<file path="src/rtl/output_port_bank.sv">
// Bank of NPORTS registered CPU output ports with a valid/ack handshake and sticky overrun flags.
// Optional macro OUT_PORT_READBACK_EN adds the combinational rd_status readback of the selected port.
module output_port_bank #(
  parameter int WIDTH  = 8,
  parameter int NPORTS = 4,
  parameter int SELW   = $clog2(NPORTS)
) (
  input  logic                     clk,
  input  logic                     reset,
  input  logic                     we,
  input  logic [SELW-1:0]          sel_port,
  input  logic [WIDTH-1:0]         in_data,
  input  logic                     clr_ovr,
  input  logic [NPORTS-1:0]        ack,
  output logic [NPORTS*WIDTH-1:0]  out_data,
  output logic [NPORTS-1:0]        out_valid,
  output logic [NPORTS-1:0]        overrun
`ifdef OUT_PORT_READBACK_EN
  ,
  output logic [WIDTH+1:0]         rd_status
`endif
);

  typedef enum logic {
    EMPTY = 1'b0,
    FULL  = 1'b1
  } port_state_e;

  for (genvar p = 0; p < NPORTS; p++) begin : g_port
    port_state_e      state_q, state_d;
    logic [WIDTH-1:0] data_q, data_d;
    logic             ovr_q, ovr_d;
    logic             sel_hit, wr_hit, ack_hit, ovr_set;

    // An out-of-range selector matches no port, so writes and clears to it vanish.
    assign sel_hit = (sel_port == SELW'(p));
    assign wr_hit  = we && sel_hit;
    assign ack_hit = ack[p] && (state_q == FULL);

    // NOTE: every always_comb output gets a default first so no path can infer a latch.
    always_comb begin
      state_d = state_q;
      data_d  = data_q;
      ovr_set = 1'b0;
      case (state_q)
        EMPTY: begin
          if (wr_hit) begin
            state_d = FULL;
            data_d  = in_data;
          end
        end
        FULL: begin
          if (wr_hit && ack_hit) begin
            data_d = in_data;
          end else if (wr_hit) begin
            ovr_set = 1'b1;
          end else if (ack_hit) begin
            state_d = EMPTY;
          end
        end
      endcase
      // A fresh overrun beats a same-cycle clear.
      if (ovr_set) begin
        ovr_d = 1'b1;
      end else if (clr_ovr && sel_hit) begin
        ovr_d = 1'b0;
      end else begin
        ovr_d = ovr_q;
      end
    end

    // NOTE: sequential state uses non-blocking assignments so all ports update from the same pre-edge values.
    always_ff @(posedge clk) begin
      if (reset) begin
        state_q <= EMPTY;
        data_q  <= '0;
        ovr_q   <= 1'b0;
      end else begin
        state_q <= state_d;
        data_q  <= data_d;
        ovr_q   <= ovr_d;
      end
    end

    assign out_data[p*WIDTH +: WIDTH] = data_q;
    assign out_valid[p]               = (state_q == FULL);
    assign overrun[p]                 = ovr_q;
  end

`ifdef OUT_PORT_READBACK_EN
  always_comb begin
    rd_status = '0;
    for (int p = 0; p < NPORTS; p++) begin
      if (sel_port == SELW'(p)) begin
        rd_status = {overrun[p], out_valid[p], out_data[p*WIDTH +: WIDTH]};
      end
    end
  end
`endif

endmodule

</file>
<file path="config.mk">
export PLATFORM = ihp-sg13g2
export DESIGN_NAME = output_port_bank
export DESIGN_NICKNAME = d
export VERILOG_FILES = /design/src/rtl/output_port_bank.sv
export SDC_FILE = /design/constraint.sdc
export NUM_CORES = 1
export LEC_CHECK = 0
export ABC_CLOCK_PERIOD_IN_PS = 1200
export BUFFER_PORTS_ARGS = -buffer_cell sg13g2_buf_2
export CAP_MARGIN = 25
export CORE_UTILIZATION = 52
export CTS_BUF_LIST = sg13g2_buf_8 sg13g2_buf_16
export DETAILED_ROUTE_END_ITERATION = 16
export GPL_TIMING_DRIVEN = 0
export PLACE_DENSITY_LB_ADDON = 0.1
export SYNTH_ARGS = -nofsm -noshare
export SYNTH_HDL_FRONTEND = slang
export SYNTH_SLANG_ARGS = --single-unit
</file>
<file path="constraint.sdc">
create_clock -name clk -period 1.2 [get_ports clk]
set_input_delay 0.24 -clock clk [delete_from_list [all_inputs] [get_ports clk]]
set_output_delay 0.24 -clock clk [all_outputs]
set_load 0.01 [all_outputs]
</file>
Yosys cells after proc, flatten, opt, wreduce, memory -nomap -nowiden
Cells that the tools add are included.
{"block": "totals", "in_bits": 18, "output_inout_bits": 40, "reg_bits": 40}
{"block": "op_classes", "n_reduce_logical": 25, "eq_ne": 11, "bitwise": 4, "muxes": 48}
{"cell": "$mux W8", "n": 8}
{"cell": "$pmux W8 S2", "n": 4}
{"cell": "$mux W1", "n": 32}
{"cell": "$logic_and A1 B1 Y1", "n": 16}
{"cell": "$ne A2 B1 Y1 const B", "n": 4}
{"cell": "$ne A2 B2 Y1 const B", "n": 4}
{"cell": "$pmux W1 S2", "n": 4}
{"cell": "$reduce_and A2 Y1", "n": 4}
{"cell": "$reduce_bool A2 Y1", "n": 4}
{"cell": "$eq A2 B2 Y1 const B", "n": 2}
{"cell": "$not A1 Y1", "n": 4}
{"cell": "$eq A2 B1 Y1 const B", "n": 1}
{"cell": "$logic_not A2 Y1", "n": 1}

Longest topological paths before layout
Gate-level depths: netlist of the first run.
{"block": "logic_depth", "ltp_word": 6, "ltp_mapped": 4, "ltp_nobuf": 3}

Worst setup path before layout of the first run
Ideal clock, no wire load.
{"block": "synth_path", "path_kind": "input-to-reg", "from": "input we", "to": "register g_port[0].data_q[0]", "n_path_buf": 0, "arrival_ns": 0.821, "cell_stages": 3, "slack_ns": 0.257, "path_cell_list": "inv_2 -> nor4_2 -> mux2_1"}
{"block": "synth_via", "elab_chain_len": 4, "word_cells_on_any_way": 5, "cone_classes": "eq/ne (2); reduce/logical (3)"}
{"item": "from (decl)", "line_no": "10", "source": "input logic we,"}
{"item": "$logic_and A1 B1 Y1 (*)", "line_no": "37", "source": "assign wr_hit = we && sel_hit;"}
{"item": "$logic_and A1 B1 Y1", "line_no": "53", "source": "if (wr_hit && ack_hit) begin"}
{"item": "$ne A2 B1 Y1 (no line)"}
{"item": "$reduce_and A2 Y1 (no line) (*)"}
{"item": "to (signal assigned)", "line_no": "80", "source": "data_q <= data_d;"}
{"item": "to (decl)", "line_no": "31", "source": "logic [WIDTH-1:0] data_q, data_d;"}
Mark *: on every way between the ends. The rest lies on a longest branch, timed or not.
A chain may end at the register's enable or synchronous reset.

Worst setup path after layout of the first run
{"block": "layout_path", "from": "register g_port[0].state_q", "to": "register g_port[0].data_q[4]"}
{"block": "layout_via", "elab_chain_len": 4, "word_cells_on_any_way": 7, "cone_classes": "eq/ne (2); mux (1); bitwise (1); reduce/logical (3)"}
{"item": "from (decl)", "line_no": "30", "source": "port_state_e state_q, state_d;"}
{"item": "from (signal assigned)", "line_no": "79", "source": "state_q <= state_d;"}
{"item": "$logic_and A1 B1 Y1", "line_no": "38", "source": "assign ack_hit = ack[p] && (state_q == FULL);"}
{"item": "$logic_and A1 B1 Y1", "line_no": "53"}
{"item": "$ne A2 B1 Y1 (no line)"}
{"item": "$reduce_and A2 Y1 (no line)"}
Parallel ways exist; a longest one is shown, timed or not.

==> results.json, run 1 <==
{
  "status": "finished clean",
  "timing.fmax_mhz": 920.4,
  "grt_overflow": 0,
  "cpPeakStageDelay_ns": 0.43,
  "first_pass_iters": 4,
  "reg2reg_from": "g_port[0].state_q$_SDFF_PP0_",
  "hold_viol": 0,
  "cpMaxStageDelayCell": "nor4_2",
  "setup_slack_ns": 0.1135,
  "hp-start": "ack[0]",
  "reg2reg_setup_slack_ns": 0.11,
  "path_max_fanout": 8,
  "p_total_mw": 2.941,
  "post-route-util": 0.7280,
  "core_region_area_sq_um": 6024,
  "cts.sinks": 40,
  "hold_path.class": "in2reg",
  "worstPathRequired_ns": 1.25,
  "cp.arrival_ns": 1.14,
  "syn_area_sq_um": 3346,
  "start_util": 0.5554,
  "critPathLaunchType": "register",
  "end_kind": "register",
  "drive_above_1_share": 0.2620,
  "cts.reportedPaths.clkPinSlew_ns": 0.03,
  "numCtsBuffers": 9,
  "rr_worst_depth": 3,
  "hold_depth": 4,
  "timing.final.crit_period_ns": 1.087,
  "synth_compound_area_frac": 0.03254,
  "finalSetupTns_ns": 0,
  "clock_skew_ns": 0.001950,
  "vias": 1306,
  "clk_latency_ns": 0.17,
  "hold_end": "g_port[0].state_q$_SDFF_PP0_",
  "tap_cells": 0,
  "cap_violations": 0,
  "ys_warn_count": 1,
  "power_density_nw_per_um2": 670.7,
  "r2r_end": "g_port[0].data_q[4]$_SDFFE_PP0P_",
  "cts_setup_buffers": 0,
  "synth_top_area_share": 0.5857,
  "finalCritPeriodShare": 0.9054,
  "synth_cell_types": 18,
  "yosys_register_bits": 40,
  "post-place-ws_ns": -0.01297,
  "routedWlPerCell_microns": 22.46,
  "diodes": 0,
  "grt_max_degree": 9,
  "place_congestion": 0.5336,
  "drv_slew": 0,
  "cts_tree": "built",
  "viasPerCell": 4.819,
  "tightest_slew_ns": 0.5468,
  "ios": 58,
  "critPathKind": "reg2reg",
  "path_cells": "nor2b_2 > nor4_2 > mux2_1",
  "yosys.area.top_type": "dfrbpq_1",
  "peakVddDrop_mv": 3.220,
  "die_w_microns": 115.2,
  "syn_area_per_cell_sq_um": 20.65,
  "grtUsageTotal": 0.06538,
  "nets": 291,
  "cts_htree_levels": 3,
  "area_delta_synth_final_pct": 31.07,
  "place_area_sq_um": 4173,
  "final_antenna_net_count": 0,
  "finalWirelength_microns": 6087,
  "setup_viol": 0,
  "yosys.area_share.simple": 0.1659,
  "grt_pass1_vias": 1461,
  "io_buffers": 56,
  "stdcell_area_sq_um": 4385,
  "synth_comb_area_leader": "multiplexers",
  "synthMuxAreaShare": 0.1735,
  "dp_hpwl_microns": 4834,
  "fp.dieH_microns": 115.2,
  "ctsHoldBuffers": 0,
  "synth_xor_xnor_area_share": 0,
  "synth-seq-area-share": 0.5857,
  "synth.area.top_cells": "dfrbpq_1 59%, mux2_1 17%, nor2b_1 11%",
  "leakage_nw": 129.9,
  "drv_fanout": 0,
  "ctsResizeCount": 0,
  "rsz0062_at_grt": "no",
  "drc": 0,
  "synth_cells": 162,
  "row_count": 20,
  "clock_path_buffers": 2,
  "first_iter_violations": 55,
  "dieArea_sq_um": 13270,
  "cts_root_buf": "buf_8",
  "slew-limit-headroom": 0.7819,
  "antenna_found_initial": 0,
  "grt_pass1_wl_microns": 9403
}
-- logic make-up after synthesis --
kind of cell | Yosys count
compound gates | 12
simple gates | 59
buf+inv | 18
other cells | 1
mux | 32
flops | 40
-- critical path: cells and delay by family, from the launching register on --
family,cells,cell delay [ns]
DFF,1,0.17
and+or+nand+nor,2,0.53
muxes,1,0.27
-- worst max path at each step --
stage                                 start                                to  depth (start not counted)
2_1_floorplan                            we  g_port[0].data_q[0]$_SDFFE_PP0P_                          3
3_3_place_gp                    sel_port[1]  g_port[0].data_q[1]$_SDFFE_PP0P_                          3
3_5_place_dp                    sel_port[0]  g_port[0].data_q[4]$_SDFFE_PP0P_                          3
4_1_cts        g_port[0].state_q$_SDFF_PP0_  g_port[0].data_q[4]$_SDFFE_PP0P_                          3
5_1_grt        g_port[0].state_q$_SDFF_PP0_  g_port[0].data_q[1]$_SDFFE_PP0P_                          3
6_report       g_port[0].state_q$_SDFF_PP0_  g_port[0].data_q[4]$_SDFFE_PP0P_                          3
-- layout by cell type (no fill, tap or decap), drive strengths merged, types with 3 or more instances in the layout --
master	n
buf	86
nor2b	42
dfrbpq	40
tiehi	40
mux2	32
a21oi	8
nand2b	7
o21ai	4
or2	3
-- routing by layer --
layer	vias to the layer above	GRT usage	wire length [microns]
Metal1	741	-	-
Metal2	557	0.1602	3232
Metal3	8	0.1079	2819
Metal4	0	0	35
Metal5	-	0	0
-- state kept, by name (all words and copies together) (netlist names) --
name and count:
g_port.data_q 32, g_port.state_q 4, g_port.ovr_q 4
-- Yosys cell counts, drive strengths merged --
master / number
a21oi: 8
buf: 16
dfrbpq: 40
inv: 2
mux2: 32
nand2: 1
nand2b: 7
nand3: 2
nand3b: 2
nor2: 1
nor2b: 42
nor4: 1
o21ai: 4
or2: 3
tiehi: 1
-- power by group --
part           switching, mW  internal, mW
clock                  0.328         0.549
combinational         0.0951        0.0988
sequential            0.0115          1.86
-- per-stage QoR --
step / std cells / hold slack [ns]
CTS: 271 / 0.2819
floorplan: 201 / 0.2832
global placement: 257 / 0.2956
detailed placement: 262 / 0.2973
global route: 271 / 0.2817
finish: 271 / 0.2871
-- layout make-up --
type                            instances  area (sq um)
Clock buffer                            9         212.3
Sequential cell                        40          1960
Buffer                                 16         121.6
Inverter                                2         12.70
Tie cell                               40         290.3
Multi-Input combinational cell        103          1245
Fill cell                             277          1638
Timing Repair Buffer                   61         544.3
Power figures use the tool's default switching activity.
==> inputs of run 2 (changes only) <==
--- a/config.mk
+++ b/config.mk
@@ -5,10 +5,11 @@
 export SDC_FILE = /design/constraint.sdc
 export NUM_CORES = 1
 export LEC_CHECK = 0
+export ABC_AREA = 1
 export ABC_CLOCK_PERIOD_IN_PS = 1200
 export BUFFER_PORTS_ARGS = -buffer_cell sg13g2_buf_2
 export CAP_MARGIN = 25
-export CORE_UTILIZATION = 52
+export CORE_UTILIZATION = 53
 export CTS_BUF_LIST = sg13g2_buf_8 sg13g2_buf_16
 export DETAILED_ROUTE_END_ITERATION = 16
 export GPL_TIMING_DRIVEN = 0
==> run 2 against run 1 <==
Against the previous run: worst hold slack lost 0.094 ns; clock skew is essentially flat; final cell count grew 30%; sequential share of layout area shrank 2.9 points; sequential cell count is the same; non-clock buffer count grew 6; die area grew 4.3%; largest power group unchanged.
==> results.json, run 2 <==
{
  "timing.final.crit_period_ns": 1.058,
  "hold_path.class": "in2reg",
  "cts.reportedPaths.clkPinSlew_ns": 0.03,
  "drive_above_1_share": 0.2650,
  "drv_fanout": 0,
  "hold_viol": 0,
  "cp.arrival_ns": 1.11,
  "row_count": 21,
  "ys_top_cells_by_count": "61 x nand2_1, 40 x dfrbpq_1, 18 x nand2b_1, 18 x nor2_1, 16 x nor2b_1",
  "area_delta_synth_final_pct": 29.52,
  "cts_htree_levels": 3,
  "dr_wl_metal4_microns": 147,
  "grt_pass1_vias": 1753,
  "finalWirelength_microns": 6966,
  "finalSetupTns_ns": 0,
  "final_common_cell": "buf_2",
  "fp.dieH_microns": 117.6,
  "critPathKind": "in2reg",
  "metal2_length_microns": 3918,
  "synth_top_flop_cell": "dfrbpq_1",
  "wl_metal3_microns": 2901,
  "hold_depth": 2,
  "synth_cells": 238,
  "grt_overflow": 0,
  "viasPerCell": 4.778,
  "ctsHoldBuffers": 0,
  "clk_latency_ns": 0.17,
  "diodes": 0,
  "tightest_slew_ns": 0.1809,
  "routedWlPerCell_microns": 19.85,
  "critPathLaunchType": "input pin",
  "synth_cell_types": 20,
  "die_w_microns": 117.6,
  "setup_slack_ns": 0.1422,
  "core_region_area_sq_um": 6516,
  "p_total_mw": 3.022,
  "reg2reg_setup_slack_ns": 0.16,
  "tap_cells": 0,
  "worstPathRequired_ns": 1.25,
  "vias": 1677,
  "drv_slew": 0,
  "ys_warn_count": 1,
  "rr_worst_depth": 7,
  "finalCritPeriodShare": 0.8815,
  "stdcell_area_sq_um": 4688,
  "end_kind": "register",
  "hold_end": "g_port[1].state_q$_SDFF_PP0_",
  "cts.sinks": 40,
  "ios": 58,
  "yosys_register_bits": 40,
  "syn_area_sq_um": 3620,
  "grtUsageTotal": 0.07186,
  "grt_max_degree": 9,
  "first_iter_violations": 111,
  "first_pass_iters": 4,
  "place_area_sq_um": 4476,
  "synth-seq-area-share": 0.5414,
  "start_util": 0.5556,
  "cts_root_buf": "buf_8",
  "largest_reg_flops": 32,
  "reg2reg_from": "g_port[0].state_q$_SDFF_PP0_",
  "ctsResizeCount": 0,
  "power_density_nw_per_um2": 644.6,
  "slew-limit-headroom": 0.9279,
  "antenna_found_initial": 0,
  "final_antenna_net_count": 0,
  "numCtsBuffers": 9,
  "cap_violations": 0,
  "leakage_nw": 134.8,
  "path_max_fanout": 8,
  "synth_most_common_cell": "nand2_1",
  "clock_path_buffers": 2,
  "dieArea_sq_um": 13840,
  "cts_setup_buffers": 0,
  "clock_skew_ns": 0.001628,
  "post-place-ws_ns": -0.02894,
  "cts_tree": "built",
  "place_congestion": 0.5040,
  "nets": 371,
  "r2r_end": "g_port[0].data_q[5]$_SDFFE_PP0P_",
  "layout_common_cells": "63 x buf_2, 61 x nand2_1, 40 x dfrbpq_1, 40 x tiehi",
  "hp-start": "reset",
  "top_regs": "g_port.data_q (32), g_port.ovr_q (4), g_port.state_q (4)",
  "syn_area_per_cell_sq_um": 15.21,
  "yosys.area.top_type": "dfrbpq_1",
  "dp_hpwl_microns": 5654,
  "grt_pass1_wl_microns": 10720,
  "io_buffers": 56,
  "rsz0062_at_grt": "no",
  "drc": 0,
  "setup_viol": 0,
  "peakVddDrop_mv": 3.914,
  "synth_top_area_share": 0.5414,
  "top_register": "g_port.data_q",
  "status": "finished clean",
  "post-route-util": 0.7196,
  "synth.area.top_cells": "dfrbpq_1 54%, nand2_1 12%, nand2b_1 4.5%",
  "timing.fmax_mhz": 945.3
}
## run 2: power by group
group / internal, mW / total (mW) / switching [mW]
Clock: 0.549 / 0.874 / 0.325
Sequential: 1.88 / 1.89 / 0.0165
Combinational: 0.115 / 0.254 / 0.139
## run 2: cells by family (layout without fill, tap and decap cells)
family	count (synthesis)	after routing	share of synthesized area
other	1	40	0.002005
flip-flops	40	40	0.5414
AND/OR/NAND/NOR	147	147	0.3398
AO/OA/AOI/OAI	16	16	0.04160
buffers and inverters	34	108	0.07519
## run 2: per-stage QoR
stage | hold slack (ns) | cells
2_1_floorplan | 0.2775 | 277
3_3_place_gp | 0.2778 | 333
3_5_place_dp | 0.2795 | 342
4_1_cts | 0.1962 | 351
5_1_grt | 0.1990 | 351
6_report | 0.1930 | 351
## run 2: worst max path at each step
stage                                            end  slack (ns)   startpoint
global placement    g_port[3].data_q[7]$_SDFFE_PP0P_        0.16           we
detailed placement  g_port[3].data_q[7]$_SDFFE_PP0P_       -0.03           we
floorplan               g_port[0].ovr_q$_SDFFE_PP0P_        0.37  sel_port[0]
finish              g_port[3].data_q[7]$_SDFFE_PP0P_        0.14           we
CTS                 g_port[3].data_q[7]$_SDFFE_PP0P_        0.15           we
global route        g_port[3].data_q[7]$_SDFFE_PP0P_        0.08  sel_port[1]
## run 2: per-layer routing
| metal | vias up | GRT usage | part of all wire |
|---|---|---|---|
| Metal5 | - | 0 | 0 |
| Metal4 | 0 | 0.001378 | 0.021 |
| Metal3 | 27 | 0.1048 | 0.42 |
| Metal2 | 707 | 0.1929 | 0.56 |
| Metal1 | 943 | - | - |
## run 2: area by class of cell
| class | count | area [sq um] |
|---|---|---|
| plain buffers | 18 | 183.3 |
| clock buffers | 9 | 212.3 |
| fillers | 351 | 1827 |
| inverters | 16 | 88.91 |
| multi-input cells | 163 | 1381 |
| flip-flops and latches | 40 | 1960 |
| tie cells | 40 | 290.3 |
| repair buffers | 65 | 573.4 |
## run 2: worst max-delay path: stages
cell	delay, ns
buf_2	0.09
nand3_1	0.16
nor2b_2	0.19
buf_8	0.12
buf_1	0.16
nand2_2	0.08
nand2_2	0.04
nor2_2	0.03
==> inputs of run 3 (changes only) <==
--- a/config.mk
+++ b/config.mk
@@ -6,10 +6,10 @@
 export NUM_CORES = 1
 export LEC_CHECK = 0
 export ABC_AREA = 1
-export ABC_CLOCK_PERIOD_IN_PS = 1200
+export ABC_CLOCK_PERIOD_IN_PS = 1220
 export BUFFER_PORTS_ARGS = -buffer_cell sg13g2_buf_2
 export CAP_MARGIN = 25
-export CORE_UTILIZATION = 53
+export CORE_UTILIZATION = 35
 export CTS_BUF_LIST = sg13g2_buf_8 sg13g2_buf_16
 export DETAILED_ROUTE_END_ITERATION = 16
 export GPL_TIMING_DRIVEN = 0
==> constraint.sdc (replaced) <==
create_clock -name clk -period 1.22 [get_ports clk]
set_input_delay 0.244 -clock clk [delete_from_list [all_inputs] [get_ports clk]]
set_output_delay 0.244 -clock clk [all_outputs]
set_load 0.01 [all_outputs]
==> run 3 against run 2 <==
Against the previous run: clock skew grew 0.00068 ns; final cell count is the same; sequential power is essentially flat; sequential share of layout area is the same; setup slack gained 0.0068 ns; critical path depth is the same; critical path type unchanged; critical endpoint unchanged; highest routed layer unchanged.
==> results.json, run 3 (synthesis results as in run 2) <==
{
  "timing.fmax_mhz": 933.7,
  "stdcell_area_sq_um": 4688,
  "ios": 58,
  "switching_share": 0.1658,
  "top_register": "g_port.data_q",
  "status": "finished clean",
  "final_antenna_net_count": 0,
  "grt_overflow": 0,
  "cts_setup_buffers": 0,
  "p_seq_frac": 0.621,
  "area_delta_synth_final_pct": 29.52,
  "finalWirelength_microns": 7209,
  "clock_skew_ns": 0.002312,
  "cts.sinks": 40,
  "place_area_sq_um": 4476,
  "path_max_fanout": 8,
  "layout_common_cells": "63 x buf_2, 61 x nand2_1, 40 x dfrbpq_1, 40 x tiehi",
  "drv_slew": 0,
  "first_pass_iters": 4,
  "pwr-share-clk": 0.296,
  "cts_root_buf": "buf_8",
  "crit_start": "we",
  "fp.dieH_microns": 136.7,
  "tightest_slew_ns": 0.1970,
  "end_kind": "register",
  "r2r_end": "g_port[0].data_q[3]$_SDFFE_PP0P_",
  "diodes": 0,
  "finalCritPeriodShare": 0.8779,
  "post-route-util": 0.4710,
  "io_buffers": 56,
  "viasPerCell": 4.744,
  "setup_slack_ns": 0.1490,
  "finalSetupTns_ns": 0,
  "first_iter_violations": 49,
  "p_sw_uw": 497.2,
  "rsz0062_at_grt": "no",
  "cp.arrival_ns": 1.13,
  "dp_hpwl_microns": 5662,
  "leakage_nw": 349.2,
  "row_count": 26,
  "setup_viol": 0,
  "nets": 371,
  "routedWlPerCell_microns": 20.54,
  "peakVddDrop_mv": 9.002,
  "cts_htree_levels": 3,
  "power_density_nw_per_um2": 639.5,
  "ctsHoldBuffers": 0,
  "hold_viol": 0,
  "p_int_mw": 2.501,
  "largest_reg_flops": 32,
  "place_congestion": 0.4892,
  "reg2reg_setup_slack_ns": 0.15,
  "dieArea_sq_um": 18690,
  "cts.reportedPaths.clkPinSlew_ns": 0.03,
  "core_region_area_sq_um": 9954,
  "ctsResizeCount": 0,
  "grt_max_degree": 9,
  "antenna_found_initial": 0,
  "drc": 0,
  "drive_above_1_share": 0.2650,
  "comb_power_share": 0.083,
  "critPathLaunchType": "input pin",
  "slew-limit-headroom": 0.9214,
  "die_w_microns": 136.7,
  "clk_latency_ns": 0.17,
  "rr_worst_depth": 7,
  "grt_pass1_vias": 1756,
  "hold_path.class": "in2reg",
  "drv_fanout": 0,
  "tap_cells": 0,
  "start_util": 0.3637,
  "critPathKind": "in2reg",
  "numCtsBuffers": 9,
  "grt_pass1_wl_microns": 11210,
  "cap_violations": 0,
  "post-place-ws_ns": -0.02705,
  "critPathCapture": "g_port[3].data_q[7]$_SDFFE_PP0P_",
  "cts_tree": "built",
  "vias": 1665,
  "clock_path_buffers": 2,
  "reg2reg_from": "g_port[0].state_q$_SDFF_PP0_",
  "worstPathRequired_ns": 1.28,
  "final_common_cell": "buf_2",
  "grtUsageTotal": 0.05684,
  "top_regs": "g_port.data_q (32), g_port.ovr_q (4), g_port.state_q (4)",
  "timing.final.crit_period_ns": 1.071
}
run 3: cell counts in the layout (fill, tap and decap cells not counted):
No cell type changed its count.
run 3: layout make-up:
| cell class | count | area (sq um) |
|---|---|---|
| Inverter | 16 | 88.91 |
| Sequential cell | 40 | 1960 |
| Fill cell | 622 | 5265 |
| Clock buffer | 9 | 212.3 |
| Multi-Input combinational cell | 163 | 1381 |
| Buffer | 18 | 183.3 |
| Timing Repair Buffer | 65 | 573.4 |
| Tie cell | 40 | 290.3 |
run 3: routing by layer:
layer / vias up / global-route usage / wire [microns]
Metal1: 948 / - / -
Metal2: 703 / 0.1361 / 3595
Metal3: 14 / 0.09564 / 3516
Metal4: 0 / 0 / 98
Metal5: - / 0 / 0
run 3: power by group through the flow:
| stage | clock [mW] | sequential [mW] | combinational [mW] |
|---|---|---|---|
| after floorplan | 0 | 1.89 | 0.140 |
| after global placement | 0 | 1.88 | 0.246 |
| after detailed placement | 0 | 1.88 | 0.252 |
| after CTS | 0.917 | 1.86 | 0.254 |
| after global routing | 0.970 | 1.87 | 0.283 |
| final | 0.887 | 1.86 | 0.249 |
run 3: per-stage QoR:
step	hold slack [ns]	instances	power (mW)
after floorplan	0.2775	277	2.026
after global placement	0.2784	333	2.123
after detailed placement	0.2801	342	2.130
after CTS	0.1956	351	3.033
after global routing	0.1905	351	3.119
final	0.1994	351	2.998
run 3: worst min-delay path by stage:
stage	slack, ns	cells after the start	startpoint	end
floorplan	0.28	2	g_port[1].ovr_q$_SDFFE_PP0P_	g_port[1].ovr_q$_SDFFE_PP0P_
global placement	0.28	2	g_port[0].data_q[5]$_SDFFE_PP0P_	g_port[0].data_q[5]$_SDFFE_PP0P_
detailed placement	0.28	2	g_port[0].data_q[7]$_SDFFE_PP0P_	g_port[0].data_q[7]$_SDFFE_PP0P_
CTS	0.20	2	reset	g_port[1].state_q$_SDFF_PP0_
global route	0.19	2	reset	g_port[1].state_q$_SDFF_PP0_
finish	0.20	2	reset	g_port[1].state_q$_SDFF_PP0_
run 3: critical path, stage by stage:
cell and delay (ns):
buf_2 0.09, nand3_1 0.15, nor2b_2 0.20, buf_8 0.13, buf_1 0.17, nand2_2 0.08
nand2_2 0.04, nor2_2 0.03
